## src/rtl/sevenseg_pkg.sv

```systemverilog
// Shared constants for the 7-segment scan controller: register map, CTRL layout, glyphs.
// Segment patterns are active-low with bit6..0 = G..A.
package sevenseg_pkg;

  localparam logic [1:0] REG_DATA   = 2'd0;
  localparam logic [1:0] REG_CTRL   = 2'd1;
  localparam logic [1:0] REG_STATUS = 2'd2;

  localparam logic [6:0] SEG_OFF = 7'h7F;

  localparam logic [6:0] GLYPH_0 = 7'h40;
  localparam logic [6:0] GLYPH_1 = 7'h79;
  localparam logic [6:0] GLYPH_2 = 7'h24;
  localparam logic [6:0] GLYPH_3 = 7'h30;
  localparam logic [6:0] GLYPH_4 = 7'h19;
  localparam logic [6:0] GLYPH_5 = 7'h12;
  localparam logic [6:0] GLYPH_6 = 7'h02;
  localparam logic [6:0] GLYPH_7 = 7'h78;
  localparam logic [6:0] GLYPH_8 = 7'h00;
  localparam logic [6:0] GLYPH_9 = 7'h10;
  localparam logic [6:0] GLYPH_A = 7'h08;
  localparam logic [6:0] GLYPH_B = 7'h03;
  localparam logic [6:0] GLYPH_C = 7'h46;
  localparam logic [6:0] GLYPH_D = 7'h21;
  localparam logic [6:0] GLYPH_E = 7'h06;
  localparam logic [6:0] GLYPH_F = 7'h0E;

  // Field order mirrors CTRL bits: [16] blank, [15:8] dp, [7:0] enable.
  typedef struct packed {
    logic       blank;
    logic [7:0] dp;
    logic [7:0] en;
  } ctrl_t;

endpackage

```

## src/rtl/hex7seg_dec.sv

```systemverilog
// Hex nibble to active-low 7-segment pattern (bit6..0 = G..A).
// Purely combinational, zero latency, no flow control.
module hex7seg_dec
  import sevenseg_pkg::*;
(
  input  logic [3:0] hex,
  output logic [6:0] seg
);

  always_comb begin
    seg = SEG_OFF;
    case (hex)
      4'h0: seg = GLYPH_0;
      4'h1: seg = GLYPH_1;
      4'h2: seg = GLYPH_2;
      4'h3: seg = GLYPH_3;
      4'h4: seg = GLYPH_4;
      4'h5: seg = GLYPH_5;
      4'h6: seg = GLYPH_6;
      4'h7: seg = GLYPH_7;
      4'h8: seg = GLYPH_8;
      4'h9: seg = GLYPH_9;
      4'hA: seg = GLYPH_A;
      4'hB: seg = GLYPH_B;
      4'hC: seg = GLYPH_C;
      4'hD: seg = GLYPH_D;
      4'hE: seg = GLYPH_E;
      4'hF: seg = GLYPH_F;
      default: seg = SEG_OFF;
    endcase
  end

endmodule

```

## src/rtl/sevenseg_scan_ctrl.sv

```systemverilog
// Bus-mapped 8-digit multiplexed 7-seg driver with frame-synchronous shadow->active commit.
// Reads return data 1 cycle after bus_re; display outputs lag digit/active by 1 cycle; no backpressure.
module sevenseg_scan_ctrl
  import sevenseg_pkg::*;
#(
  parameter int REFRESH_DIV = 100000
) (
  input  logic        CLK100MHZ,
  input  logic        CPU_RESETN,
  input  logic        bus_we,
  input  logic        bus_re,
  input  logic [1:0]  bus_addr,
  input  logic [31:0] bus_wdata,
  output logic [31:0] bus_rdata,
  output logic        CA,
  output logic        CB,
  output logic        CC,
  output logic        CD,
  output logic        CE,
  output logic        CF,
  output logic        CG,
  output logic        DP,
  output logic [7:0]  AN
);

  localparam int              CNT_W    = $clog2(REFRESH_DIV);
  localparam logic [CNT_W-1:0] CNT_LAST = CNT_W'(REFRESH_DIV - 1);

  logic [CNT_W-1:0] cnt_q, cnt_d;
  logic [2:0]       digit_q, digit_d;
  logic             wrap, commit;

  logic [31:0] shd_data, act_data;
  ctrl_t       shd_ctrl, act_ctrl;
  logic        pending;
  logic        wr_data, wr_ctrl;
  logic [31:0] rd_val;

  logic [3:0]  cur_nib;
  logic [6:0]  dec_seg;
  logic        lit;
  logic [7:0]  an_q;
  logic [6:0]  seg_q;
  logic        dp_q;

  // Scan state: per-digit dwell counter and digit index.
  always_ff @(posedge CLK100MHZ or negedge CPU_RESETN) begin
    if (!CPU_RESETN) begin
      cnt_q   <= '0;
      digit_q <= 3'd0;
    end else begin
      cnt_q   <= cnt_d;
      digit_q <= digit_d;
    end
  end

  always_comb begin
    wrap    = (cnt_q == CNT_LAST);
    commit  = wrap && (digit_q == 3'd7);
    cnt_d   = cnt_q + CNT_W'(1);
    digit_d = digit_q;
    if (wrap) begin
      cnt_d   = '0;
      digit_d = digit_q + 3'd1;
    end
  end

  assign wr_data = bus_we && (bus_addr == REG_DATA);
  assign wr_ctrl = bus_we && (bus_addr == REG_CTRL);

  // Commit samples the shadow before any same-cycle write lands, so that write
  // waits for the next frame and keeps pending set.
  always_ff @(posedge CLK100MHZ or negedge CPU_RESETN) begin
    if (!CPU_RESETN) begin
      shd_data <= '0;
      shd_ctrl <= '0;
      act_data <= '0;
      act_ctrl <= '0;
      pending  <= 1'b0;
    end else begin
      if (wr_data) shd_data <= bus_wdata;
      if (wr_ctrl) shd_ctrl <= ctrl_t'(bus_wdata[16:0]);
      if (commit) begin
        act_data <= shd_data;
        act_ctrl <= shd_ctrl;
      end
      if (wr_data || wr_ctrl) pending <= 1'b1;
      else if (commit)        pending <= 1'b0;
    end
  end

  always_comb begin
    rd_val = 32'h0;
    case (bus_addr)
      REG_DATA:   rd_val = shd_data;
      REG_CTRL:   rd_val = {15'h0, shd_ctrl};
      REG_STATUS: rd_val = {28'h0, pending, digit_q};
      default:    rd_val = 32'h0;
    endcase
  end

  always_ff @(posedge CLK100MHZ or negedge CPU_RESETN) begin
    if (!CPU_RESETN)  bus_rdata <= 32'h0;
    else if (bus_re)  bus_rdata <= rd_val;
  end

  assign cur_nib = act_data[{digit_q, 2'b00} +: 4];
  assign lit     = act_ctrl.en[digit_q] && !act_ctrl.blank;

  hex7seg_dec u_dec (
    .hex (cur_nib),
    .seg (dec_seg)
  );

  // Anode and cathodes share one register stage so a digit change never ghosts.
  always_ff @(posedge CLK100MHZ or negedge CPU_RESETN) begin
    if (!CPU_RESETN) begin
      an_q  <= 8'hFF;
      seg_q <= SEG_OFF;
      dp_q  <= 1'b1;
    end else if (lit) begin
      an_q  <= ~(8'b1 << digit_q);
      seg_q <= dec_seg;
      dp_q  <= ~act_ctrl.dp[digit_q];
    end else begin
      an_q  <= 8'hFF;
      seg_q <= SEG_OFF;
      dp_q  <= 1'b1;
    end
  end

  assign AN = an_q;
  assign DP = dp_q;
  assign {CG, CF, CE, CD, CC, CB, CA} = seg_q;

endmodule
```

## config.mk

```make
export PLATFORM = ihp-sg13g2
export DESIGN_NAME = sevenseg_scan_ctrl
export DESIGN_NICKNAME = d
export VERILOG_FILES = /design/src/rtl/sevenseg_pkg.sv /design/src/rtl/hex7seg_dec.sv /design/src/rtl/sevenseg_scan_ctrl.sv
export SDC_FILE = /design/constraint.sdc
export NUM_CORES = 1
export LEC_CHECK = 0
export BUFFER_PORTS_ARGS = -buffer_cell sg13g2_buf_2
export CORE_MARGIN = 20
export CORE_UTILIZATION = 40
export DETAILED_ROUTE_END_ITERATION = 7
export GPL_ROUTABILITY_DRIVEN = 0
export HOLD_SLACK_MARGIN = 0.1
export SYNTH_ARGS = -nofsm -noshare
export SYNTH_HDL_FRONTEND = slang
export SYNTH_SLANG_ARGS = --single-unit
```

## constraint.sdc

```tcl
create_clock -name CLK100MHZ -period 2.6 [get_ports CLK100MHZ]
set_input_delay 0.13 -clock CLK100MHZ [delete_from_list [all_inputs] [get_ports CLK100MHZ]]
set_output_delay 0.13 -clock CLK100MHZ [all_outputs]
set_load 0.01 [all_outputs]
```

# After elaboration in Yosys (flattened, before gate mapping)
# Memory sizes are Yosys's and may differ from the RTL's.
# Cells that the tools add are included.
# totals
memories,1
reg_bits,167
wordCells,46
mem_bits_ro,112
# memory_table
name,words,width,rd,rd_clocked_by_memory_dff,write_ports,line_no,text
(name not given),16,7,1,0,0,hex7seg_dec.sv:12,case (hex)
# op_classes
order_cmp,1
n_shift,2
muxes,11
eq_ne,4
n_bitwise,2
add_sub_neg,2
reduce_logical,8
# ops
operator,n
case mux 32 bit (3 select lines),1
indexed part select 32 x 6 -> 4 bit,1
adder 17 x 1 -> 17 bit (second input constant),1
equality test 17 bit (second input constant),1
2-to-1 mux 17 bit,1
2-to-1 mux 8 bit,1
NOT 8 bit,1
<< shifter 1 x 3 -> 8 bit (first input constant),1
2-to-1 mux 7 bit,1
binary-select mux 1 bit (select 3 bit),2
2-to-1 mux 1 bit,5
logical AND 1 bit,4
< comparator 3 x 4 -> 1 bit (second input constant),1
adder 3 x 1 -> 3 bit (second input constant),1
equality test 3 bit (second input constant),1
equality test 2 x 1 -> 1 bit (second input constant),1
equality test 2 bit (second input constant),1
zero test 2 bit,1
nonzero test 2 bit,1
zero test 1 bit,1
logical OR 1 bit,1
NOT 1 bit,1

# Longest topological paths before layout
# Gate-level depths: netlist of run 1.
# depth
depth_word,4
depth_mapped,9
ltp_nobuf,6

# Hierarchy
# Synthesis of run 1 repeated with hierarchy kept, for this count alone.
# hier_totals
cells_unflattened,577
area_unflattened_um2,13462.0
# by_module_without_submodules
module,n_inst,area_per_inst_um2,cells_each,seq_area_each_um2
sevenseg_scan_ctrl,1,13055.7,540,8181.1
hex7seg_dec,1,406.3,37,0.0

# Worst setup path after synthesis of run 1
# Ideal clock, no wire load.
# synth_timing
path_type,flip-flop to flip-flop
startpoint,register cnt_q[0]
endpoint,register act_ctrl[16] (netlist name)
setup_ps,118
stages_incl_launch_ff,10
arrival_time_ps,1218
required_ps,2482
n_path_buf,3
setup_slack_ps,1264
cell_sequence,dfrbpq_1 > and4_2 > and2_2 > buf_8 > and4_1 > nor2b_2 > nand2_2 > buf_8 > buf_16 > mux2_1
# synth_via
elab_chain_cells,2
# synth_lines
item,line_no,text
start: declaration,sevenseg_scan_ctrl.sv:29,"logic [CNT_W-1:0] cnt_q, cnt_d;"
start signal: assignment,sevenseg_scan_ctrl.sv:52,cnt_q <= cnt_d;
equality test 17 bit,sevenseg_scan_ctrl.sv:58,wrap = (cnt_q == CNT_LAST);
logical AND 1 bit,sevenseg_scan_ctrl.sv:59,commit = wrap && (digit_q == 3'd7);
end signal: assignment,sevenseg_scan_ctrl.sv:85,act_ctrl <= shd_ctrl;
end: declaration,sevenseg_scan_ctrl.sv:34,"ctrl_t shd_ctrl, act_ctrl;"
# Every way passes these cells.
# A chain may end at the register's enable or synchronous reset.

# Final worst setup path of run 1
# layout_timing
startpoint,register digit_q[0]
endpoint,register seg_q[3]
# layout_via
elab_chain_cells,4
elab_cells_between_ends,6
classes_between,1 x shift; 3 x mux; 1 x reduce/logical; 1 x memory
# layout_lines
item,line_no,text
start: declaration,sevenseg_scan_ctrl.sv:30,"logic [2:0] digit_q, digit_d;"
start signal: assignment,sevenseg_scan_ctrl.sv:53,digit_q <= digit_d;
branches (longest 3 deep; another with memory (16 x 7 bit)),-,
2-to-1 mux 7 bit (*),sevenseg_scan_ctrl.sv:121,end else if (lit) begin
end signal: assignment,sevenseg_scan_ctrl.sv:123,seg_q <= dec_seg;
end: declaration,sevenseg_scan_ctrl.sv:43,logic [6:0] seg_q;
# Every way passes the cells marked *. The select of a mux whose other input is x is not followed.

==> metrics list, run 1 <==
- The count of nets left with antenna violations once routing finished came out at 0.
* Y dimension of the die: roughly 220 um
- Data arrives at the worst endpoint at approximately 2 ns.
- After clock tree synthesis, the setup repair step added 0 buffers.
- Vias in the first global route: around 5400
- Most common cell after layout, fill and taps aside: dfrbpq_1
* Wire length of the first global-routing pass: 37700 um
- Count of input and output buffers: 85
- At the pin with the least slew margin, the transition time is 0.503 ns.
- Clock-pin slew was measured on the worst setup and hold paths at approximately 0.030 ns.
- Area of the mapped netlist: 0.0134 mm2
* Clk buf depth: 3
- Drt via density: ~6.2
* Cell area after layout: approximately 0.016 mm2
* Category of cells accounting for the largest share of critical-path delay: buffers and inverters
- For this run, global-route usage on Metal2 was measured as 0.163.
- Total via count after detailed routing: 4857
- The number of antenna violations at the first check in global routing was 0.
* Number of clock buffers inserted by TritonCTS: 49
- In the synthesized netlist the dominant register cell turns out to be dfrbpq_1.
- Setup repair after global routing left no endpoint under its margin.
- Synthesis produced a netlist with a net count of between 600 and 700.
- The slowest stage of the critical path is the a221oi_1 cell.
- The final layout contains routed wiring with a total length of approximately 24000 um.
- DPL Wire Length: roughly 18000 um
* Flip-flop and latch count after synthesis: about 170
* Number of remaining DRC errors: 0
* Peak ir drop on the vdd network: 6010 uV
- Kind of end point of the critical path: flip-flop
- Area of the die: roughly 0.050 mm2
* Number of different library cells in the post-synthesis netlist: 33
- For this configuration, the core starts out at a cell density of 0.412.
- CTS H-tree lvls: 5
- Metal4 routing resource usage after global routing: 0.000179
- Core area: 0.0324 mm2
* Worst hold slack after final layout: about 0.14 ns
- Number of DRC violations after detailed-routing iteration 0: slightly above 200
- Walking the worst path, the cells encountered are buf_1 -> or3_1 -> o21ai_1 -> a221oi_1 -> inv_1 -> mux4_1 -> nor2b_1.
* Max-fanout violation count: 1
- The library cells used most frequently in the layout, excluding fill and tap cells, are dfrbpq_1 (167), mux2_1 (115), buf_2 (85).
- For this run, the top clock speed supported by timing is 0.553 GHz.
- Across the run, the number of max-cap violations was 0.
- The average instance in the mapped netlist occupies approximately 23 um2.
- Final slew viol count: 0
- Root Driver: buf_8
* Overflow after GRT: 0
* IO Count: 86
- Critical path buffers and inverters: 2
- Registers take just over 0.008 mm2.
* Number of rows created at floorplan: 47
- Clock tree from TritonCTS: done
- Number of setup violations in the final report: 0
- Setup total negative slack on the finished layout was measured at 0 ns.
- Layout cell share with drive strength beyond 1: 0.176
* Pwr Density: ~420 mW/mm2
* Number of detailed-routing iterations run before antenna repair: 5
- Maximum fanout along the worst path: 8
- The final reports fail on fanout limit.
- Largest net degree at the start of global routing: 17
- Layout net count: 817
- Number of filler instances in the final layout: roughly 1700
- The routed design could run at a clock period as short as around 1.8 ns.
* Latest clock arrival within the worst-skew pair: around 0.37 ns
- For this run, the number of Yosys warnings is 1.
* Global route hottest layer: Metal2
- The repair_antennas step left the layout with diodes totalling 0.
- The flow inserted 0 tap cells.
- Routed len/inst: 30.7 um
- Worst Path Required: approximately 2.8 ns
- The worst hold path belongs to the class in -> async.
- The die is between 200 and 250 um wide.
* Leakage: 1140 nW
* Crit-path max cell delay: ~0.45 ns
- In the global route stage, Metal3 resource usage came out at 0.109.
- Final clock skew: about 0.009 ns
- In the final layout, the multi-input gates occupy roughly 0.0044 mm2.
* Result of the run: finished with violations
- Worst setup path class: reg -> reg
* Placed cell area: ~0.014 mm2
- Total number of clock tree sinks: 167
- Final hold violation count: 0
- Compared with the post-synthesis result, the final layout area differs by 20.8%.
- Slew margin rel.: 0.799
- Fin crit share: 0.696
- Instance count of the mapped netlist: 581
- Proportion of synthesized chip area in sequential cells: 0.612
* Startpoint class of the critical path: flip-flop
- GR Util All Layers: 0.0668
-- Yosys cell counts, types with 14 or more instances --
| cell type | count | area [um2] |
|---|---|---|
| and2_1 | 18 | 163 |
| nor2_1 | 26 | 189 |
| xnor2_1 | 14 | 203 |
| nand2_1 | 30 | 218 |
| a22oi_1 | 19 | 206 |
| a21oi_1 | 19 | 172 |
| o21ai_1 | 24 | 218 |
| nor3_1 | 14 | 127 |
| mux2_1 | 115 | 2090 |
| dfrbpq_1 | 167 | 8180 |
| inv_1 | 43 | 234 |
| buf_1 | 14 | 102 |
-- power by group --
part           switching [W]  internal (W)  total (W)
sequential          0.000101       0.00370    0.00380
clock               0.000840       0.00183    0.00267
combinational       0.000140      0.000178   0.000318
total                0.00108       0.00571    0.00679
-- area by class of cell --
| type | instances | share of cell area |
|---|---|---|
| flip-flops and latches | 167 | 0.507 |
| multi-input cells | 335 | 0.272 |
| repair buffers | 183 | 0.112 |
| clock buffers | 49 | 0.0932 |
| inverters | 43 | 0.0145 |
| clock inverters | 7 | 0.00236 |
-- worst paths after layout --
kind | from | endpoint | slack [ns] | cells after the start
worst max-delay path | digit_q[0] | seg_q[3] | 0.79 | 7
worst min-delay path | CPU_RESETN | seg_q[1] | 0.14 | 2
worst max register to register | digit_q[0] | seg_q[3] | 0.79 | 7
worst min register to register | cnt_q[4] | cnt_q[4] | 0.29 | 1
max in group asynchronous | CPU_RESETN | bus_rdata[18] | 1.74 | 4
min in group CLK100MHZ | bus_addr[0] | bus_rdata[0] | 0.14 | 4
-- registers in the layout, indices dropped and copies added, names as in the netlist --
register / cells
shd_data: 32
shd_ctrl: 17
seg_q: 7
digit_q: 3
bus_rdata: 32
DP: 1
act_data: 32
AN: 8
cnt_q: 17
act_ctrl: 17
pending: 1
-- metal layers --
layer	vias to the layer above	wire length, um	share of wire
Metal5	-	4	0.00017
Metal4	2	222	0.0092
Metal3	66	10800	0.45
Metal2	2235	13000	0.54
Metal1	2554	-	-
-- kinds of logic after synthesis --
group / Yosys count / synth area share
multiplexers: 120 / 0.170
AO/OA/AOI/OAI: 72 / 0.0551
buffers and inverters: 79 / 0.0599
XOR/XNOR: 18 / 0.0196
flip-flops: 167 / 0.612
AND/OR/NAND/NOR: 125 / 0.0828
-- stage by stage --
stage | total power, W | instances | utilization | setup slack, ns
floorplan | 0.00394 | 581 | - | 1.26
global placement | 0.00410 | 693 | 0.433 | 0.887
detailed placement | 0.00412 | 693 | 0.433 | 0.813
CTS | 0.00682 | 784 | 0.498 | 0.795
global route | 0.00698 | 784 | 0.498 | 0.633
finish | 0.00679 | 784 | 0.498 | 0.790
-- what timing repair did --
action,in CTS,in global routing
resized for setup,0,0
endpoints found under the hold margin,54,0
endpoints found under the setup margin,0,0
hold buffers,35,0
Note: power is estimated with default switching activity, not from simulation.
==> run 2: changes to the inputs <==
clock period = 1.6 ns   (was 2.6 ns; I/O delays follow)
==> metrics list, run 2 (synthesized netlist as in run 1, its figures left out) <==
- Top Registers: act_data: 32 flops, bus_rdata: 32 flops, shd_data: 32 flops (unchanged)
* Least setup slack across all paths after layout: 0.0838 ns (was 0.790 ns)
- The CTS buffer count was 49 (unchanged).
* Category of cells accounting for the largest share of critical-path delay: simple AND/OR/NAND/NOR gates (was buffers and inverters)
- The setup slack of the most critical reg-to-reg path was 0.08 ns (was 0.79 ns).
- Hold Crit Class: in -> reg (was in -> async)
- The clock tree from TritonCTS is done (unchanged).
- Clock slew at the register clock pins of the worst setup and hold paths: 0.03 ns (about the same)
- The worst path required time was 1.85 ns (was 2.84 ns).
- The achievable frequency is 0.660 GHz (was 0.553 GHz).
* Largest net degree at the start of global routing: 17 (unchanged)
- The width of the die is 223 um (unchanged).
- Area of all sequential standard cells: 0.00818 mm2 (about the same)
* Area of the die: 0.0496 mm2 (unchanged)
- Worst setup path class: reg -> reg (unchanged)
* Latest clock arrival within the worst-skew pair: 0.37 ns (about the same)
- Design Power: 0.0110 W (was 0.00679 W)
- Total via count after detailed routing: 4844 (was 4857)
- Metal3 wire length: 10900 um (was 10800 um)
- The remaining number of nets flagged by the antenna check after routing is 0 (unchanged).
* Routed len/inst: 29.9 um (was 30.7 um)
- Overflow after GRT: 0 (unchanged)
* Final hold violation count: 0 (unchanged)
- The number of diodes added for antenna fixing is 0 (unchanged).
* Final clock skew: 0.00694 ns (was 0.00916 ns)
- The launching point of the worst reg2reg path was cnt_q[0] (was digit_q[0]).
- Drt via density: 6.06 (was 6.20)
- Series of cell instances along the critical path: and4_2 -> and2_2 -> and4_1 -> nor2b_2 -> nand2_2 -> buf_4 -> buf_2 -> mux2_1 (was buf_1 -> or3_1 -> o21ai_1 -> a221oi_1 -> inv_1 -> mux4_1 -> nor2b_1)
* Crit-path max cell delay: 0.23 ns (was 0.45 ns)
* Number of setup violations in the final report: 0 (unchanged)
- Critical path arrival: 1.76 ns (was 2.05 ns)
- Depth of the most critical reg-to-reg path: 8 (was 7)
- The number of buffers inserted by port buffering came to 85 (unchanged).
* Result of the run: finished with violations (unchanged)
* Layout cell share with drive strength beyond 1: 0.205 (was 0.176)
* Slew margin rel.: 0.903 (was 0.799)
* Fin crit share: 0.948 (was 0.696)
- Kind of end point of the critical path: flip-flop (unchanged)
* Highest metal layer with signal wires: Metal4 (was Metal5)
* Total number of clock tree sinks: 167 (unchanged)
- Critical path buffers and inverters: 2 (unchanged)
- Number of detailed-routing iterations run before antenna repair: 4 (was 5)
* Worst hold path depth: 4
- Routed wire length: 23900 um (was 24100 um)
- The total area of multi-input combinational cells was 0.00440 mm2 (was 0.00438 mm2).
- Worst Hold Path EP: bus_rdata[3]
- The max-fanout violation count was 1 (unchanged).
- Maximum fanout along the worst path: 8 (unchanged)
- Layout net count: 832 (was 817)
- The wire length of the first global-routing pass came to 36900 um (was 37700 um).
- The power per unit of standard cell area is 672 mW/mm2 (was 421 mW/mm2).
- The estimated wirelength of the detail-placed design was 18300 um (was 18200 um).
* Number of rows created at floorplan: 47 (unchanged)
- Unrepaired setup endpoints after global routing: false (unchanged).
* Most common cell after layout, fill and taps aside: dfrbpq_1 (unchanged)
* GR Util All Layers: 0.0654 (was 0.0668)
* Number of DRC violations after detailed-routing iteration 0: 212 (was 204)
* Violated checks: fanout limit (unchanged)
* IO Count: 86 (unchanged)
* Root Driver: buf_8 (unchanged)
* RR Endpoint: act_data[22] (was seg_q[3])
- Startpoint of the lowest-slack hold path: bus_addr[1]
- Max-Cap Viols: 0 (unchanged)
- The area inside the core boundary came to 0.0324 mm2 (unchanged).
- Clk buf depth: 3 (unchanged)
- Peak ir drop on the vdd network: 7320 uV (was 6010 uV)
- The count of pins over their slew limit came to 0 (unchanged).
- Number of filler instances in the final layout: 1750 (was 1749)
- The area growth from synthesis to layout came to 22.7% (was 20.8%).
- The inserted tap cell count came to 0 (unchanged).
- The cell type of the slowest stage on the worst timing path is dfrbpq_1 (was a221oi_1).
- Leakage: 1130 nW (was 1140 nW)
- CTS H-tree lvls: 5 (unchanged)
- The minimum setup slack after placement is 0.0446 ns (was 0.813 ns).
* Initial antenna violation count: 0 (unchanged)
* Vias in the first global route: 5337 (was 5419)
* Y dimension of the die: 223 um (unchanged)
- Worst-margin pin slew: 0.244 ns (was 0.503 ns)
* Effective utilization at floorplan: 0.412 (unchanged)
- Setup tns final: 0 ns (unchanged)
- Commonest non-fill, non-tap cells in the layout: dfrbpq_1 (166), mux2_1 (115), buf_2 (99) (was dfrbpq_1 (167), mux2_1 (115), buf_2 (85))
- Total routed wire length on the Metal2 layer: 12700 um (was 13000 um)
- Number of remaining DRC errors: 0 (unchanged)
- Min cycle time layout: 1.52 ns (was 1.81 ns)
- Metal4 Routed Length: 282 um (was 222 um)
- Startpoint class of the critical path: flip-flop (unchanged)
run 2: changes by cell type in the layout (fill, tap and decap cells not counted), sizes merged:
cell / previous run / this run
buf: 197 / 209
dlygate4sd3: 35 / 38
run 2: worst max-delay path by stage:
stage	startpoint	endpoint	slack (ns)	cells after the start
2_1_floorplan	cnt_q[0]	act_ctrl[16]	0.26	9
3_3_place_gp	digit_q[2]	seg_q[5]	0.13	9
3_5_place_dp	digit_q[2]	seg_q[5]	0.04	9
4_1_cts	digit_q[2]	seg_q[5]	0.04	9
5_1_grt	cnt_q[0]	act_data[22]	0.007	8
6_report	cnt_q[0]	act_data[22]	0.08	8
run 2: where the power goes:
group	internal, W	switching (W)
sequential	0.00601	0.000164
combinational	0.000301	0.000224
clock	0.00298	0.00134
total	0.00929	0.00173
run 2: per-layer routing:
metal	vias to the layer above	GRT usage
Metal1	2590	-
Metal2	2188	0.162
Metal3	66	0.105
Metal4	0	0.000179
Metal5	-	0
run 2: through the flow:
step	util	area (um2)	instances	hold slack, ns
after floorplan	-	13400	581	0.177
after global placement	0.438	14200	703	0.269
after detailed placement	0.438	14200	703	0.270
after CTS	0.505	16400	797	0.145
after global routing	0.506	16400	799	0.161
final	0.506	16400	799	0.158
run 2: tightest hold or removal path: cells and delay by family:
kind | cells | cell delay (ns)
AO/OA/AOI/OAI | 2 | 0.21
AND/OR/NAND/NOR | 1 | 0.09
buffers and inverters | 1 | 0.11
run 2: repair_timing:
action | in CTS | in global routing
setup buffers | 0 | 2
hold buffers | 38 | 0
gates resized for setup | 0 | 6
setup endpoints to repair | 0 | 9
hold endpoints to repair | 64 | 0
run 2: layout make-up:
cell class,count,area share
sequential,167,0.499
multi-input combinational,335,0.269
timing repair buffer,198,0.124
clock buffer,49,0.0918
inverter,43,0.0143
clock inverter,7,0.00232
==> run 3: changes to the inputs <==
CORE_MARGIN = not set   (was 20)
CTS_CLUSTER_SIZE = 4   (was not set)
==> metrics list, run 3 (synthesized netlist as in run 1, its figures left out) <==
- Startpoint of the lowest-slack hold path: bus_addr[1] (unchanged)
- Final clock skew: 0.0116 ns (was 0.00694 ns)
* Wire length of the first global-routing pass: 37500 um (was 36900 um)
- Metal3 wire length: 10800 um (was 10900 um)
- Metal4 Routed Length: 435 um (was 282 um)
- The library cell used as clock root buffer was buf_8 (unchanged).
- The relative slew slack was 0.883 (was 0.903).
* Hold Crit Class: in -> reg (unchanged)
- The die extent in y came to 218 um (was 223 um).
- The estimated wirelength of the detail-placed design came to 18100 um (was 18300 um).
- Startpoint of the lowest-slack register-to-register path: digit_q[0] (was cnt_q[0])
- The number of failing hold endpoints at the final stage was 0 (unchanged).
- CTS H-tree lvls: 5 (unchanged)
- Min cycle time layout: 1.48 ns (was 1.52 ns)
- Capture point of the critical path: seg_q[0] (was act_data[22])
- Number of clock buffers inserted by TritonCTS: 49 (unchanged)
- Result of the run: finished with violations (unchanged)
- Max-fanout violation count: 1 (unchanged)
- The top-level I/O count was 86 (unchanged).
- Number of setup buffers added after CTS: 0 (unchanged)
- The terminus of the critical flop-to-flop path is seg_q[0] (was act_data[22]).
* Top Registers: act_data: 32 flops, bus_rdata: 32 flops, shd_data: 32 flops (unchanged)
* Clock tree from TritonCTS: done (unchanged)
- Minimum setup slack after placement: 0.0656 ns (was 0.0446 ns)
- Layout net count: 826 (was 832)
- The maximum vdd ir drop came to 8290 uV (was 7320 uV).
* Maximum clock frequency: 0.675 GHz (was 0.660 GHz)
- Maximum fanout along the worst path: 8 (unchanged)
- The max-cap violation count came to 0 (unchanged).
- The final non-filler cell total is 793 (was 799).
- The leakage component of the power is 1130 nW (about the same).
- The worst setup path startpoint is digit_q[0] (was cnt_q[0]).
- The total congestion overflow was 0 (unchanged).
* Total number of clock tree sinks: 167 (unchanged)
- Chip width: 218 um (was 223 um)
- Area of the die: 0.0474 mm2 (was 0.0496 mm2)
- The sum of routed wire segments on Metal2 is 12600 um (was 12700 um).
- The maximum number of pins on one net before global-route repair came to 17 (unchanged).
* Final slew viol count: 0 (unchanged)
- Commonest non-fill, non-tap cells in the layout: dfrbpq_1 (165), mux2_1 (115), buf_2 (96) (was dfrbpq_1 (166), mux2_1 (115), buf_2 (99)).
- The kind of critical path is reg -> reg (unchanged).
- Clk buf depth: 3 (unchanged)
- Violated checks: fanout limit (unchanged).
- Number of rows created at floorplan: 47 (unchanged)
- GR Util All Layers: 0.0681 (was 0.0654)
* Unrepaired setup endpoints after global routing: false (unchanged)
* Kind of end point of the critical path: flip-flop (unchanged)
- Total via count after detailed routing: 4850 (was 4844)
* Latest clock arrival within the worst-skew pair: 0.37 ns (about the same)
- The measured slew at the worst slew-check pin was 0.294 ns (was 0.244 ns).
- Worst Path Required: 1.81 ns (was 1.85 ns)
* Tapcells inserted: 0 (unchanged)
- The starting DRC count in detailed routing came to 188 (was 212).
* Fin crit share: 0.925 (was 0.948)
* R2R setup slack: 0.12 ns (was 0.08 ns)
* Number of diodes: 0 (unchanged)
- The count of TritonRoute iterations in the first routing pass was 4 (unchanged).
- The area growth from synthesis to layout came to 22.3% (was 22.7%).
- Depth of the most critical reg-to-reg path: 7 (was 8)
- Number of filler instances in the final layout: 1736 (was 1750)
* Critical path arrival: 1.69 ns (was 1.76 ns)
- The hold slack is 0.162 ns (was 0.158 ns).
- The per-cell routed wire length came to 30.1 um (was 29.9 um).
* Setup tns final: 0 ns (unchanged)
- The number of vias per cell came to 6.12 (was 6.06).
- The leading cell type in the layout, fill and taps excluded is dfrbpq_1 (unchanged).
* Routed wire length: 23900 um (about the same)
- The DRC violation count after routing came to 0 (unchanged).
* Least setup slack across all paths after layout: 0.119 ns (was 0.0838 ns)
* Number of instances in the placed design: 699 (was 703)
- The via count of the first global-routing pass came to 5422 (was 5337).
- Effective utilization at floorplan: 0.412 (unchanged)
- Initial antenna violation count: 0 (unchanged)
* Startpoint class of the critical path: flip-flop (unchanged)
- The clock transition at the registers of the reported paths was 0.03 ns (about the same).
- The remaining number of nets flagged by the antenna check after routing was 0 (unchanged).
- The number of buffers inserted by port buffering came to 85 (unchanged).
- Pwr Density: 675 mW/mm2 (was 672 mW/mm2)
- Number of setup violations in the final report: 0 (unchanged)
- Core area: 0.0324 mm2 (unchanged)
* Layout cell share with drive strength beyond 1: 0.201 (was 0.205)
-- run 3: metrics by stage --
stage           util  cell area (um2)  power, W
6_report       0.504            16300    0.0110
5_1_grt        0.504            16300    0.0114
4_1_cts        0.503            16300    0.0111
3_5_place_dp   0.437            14200   0.00670
3_3_place_gp   0.437            14200   0.00668
2_1_floorplan      -            13400   0.00641
-- run 3: critical path, stage by stage, from the launching register on --
cell      delay (ns)
dfrbpq_1        0.27
buf_4           0.20
nand2b_1        0.11
nor2_1          0.13
or3_1           0.18
o21ai_1         0.12
and4_1          0.14
nor4_1          0.16
-- run 3: what timing repair did --
action / in CTS / in global routing
hold buffers: 38 / 0
endpoints found under the setup margin: 0 / 33
hold endpoints to repair: 62 / 0
gates resized for setup: 0 / 9
-- run 3: cell type report --
type	instances	area [um2]	share of cell area
clock inverter	7	38.1	0.00233
clock buffer	49	1500	0.0921
multi-input combinational	335	4390	0.269
sequential	167	8180	0.501
timing repair buffer	192	1990	0.122
inverter	43	234	0.0143
-- run 3: routing by layer --
metal   vias to the layer above  global-route usage  share of wire
Metal5                        -                   0              0
Metal4                        0            0.000555          0.018
Metal3                       79               0.113           0.45
Metal2                     2208               0.164           0.53
Metal1                     2563                   -              -
-- run 3: worst min path at each step --
stage,endpoint,slack [ns],depth (start not counted)
after floorplan,AN[0],0.18,0
after global placement,shd_data[18],0.27,2
final,bus_rdata[2],0.16,4
after detailed placement,shd_data[19],0.27,2
after global routing,bus_rdata[0],0.14,4
after CTS,bus_rdata[2],0.15,4
-- run 3: power by group --
| group | internal [W] | switching (W) | total, W |
|---|---|---|---|
| logic | 0.000300 | 0.000224 | 0.000525 |
| registers | 0.00601 | 0.000163 | 0.00618 |
| clock network | 0.00298 | 0.00135 | 0.00432 |
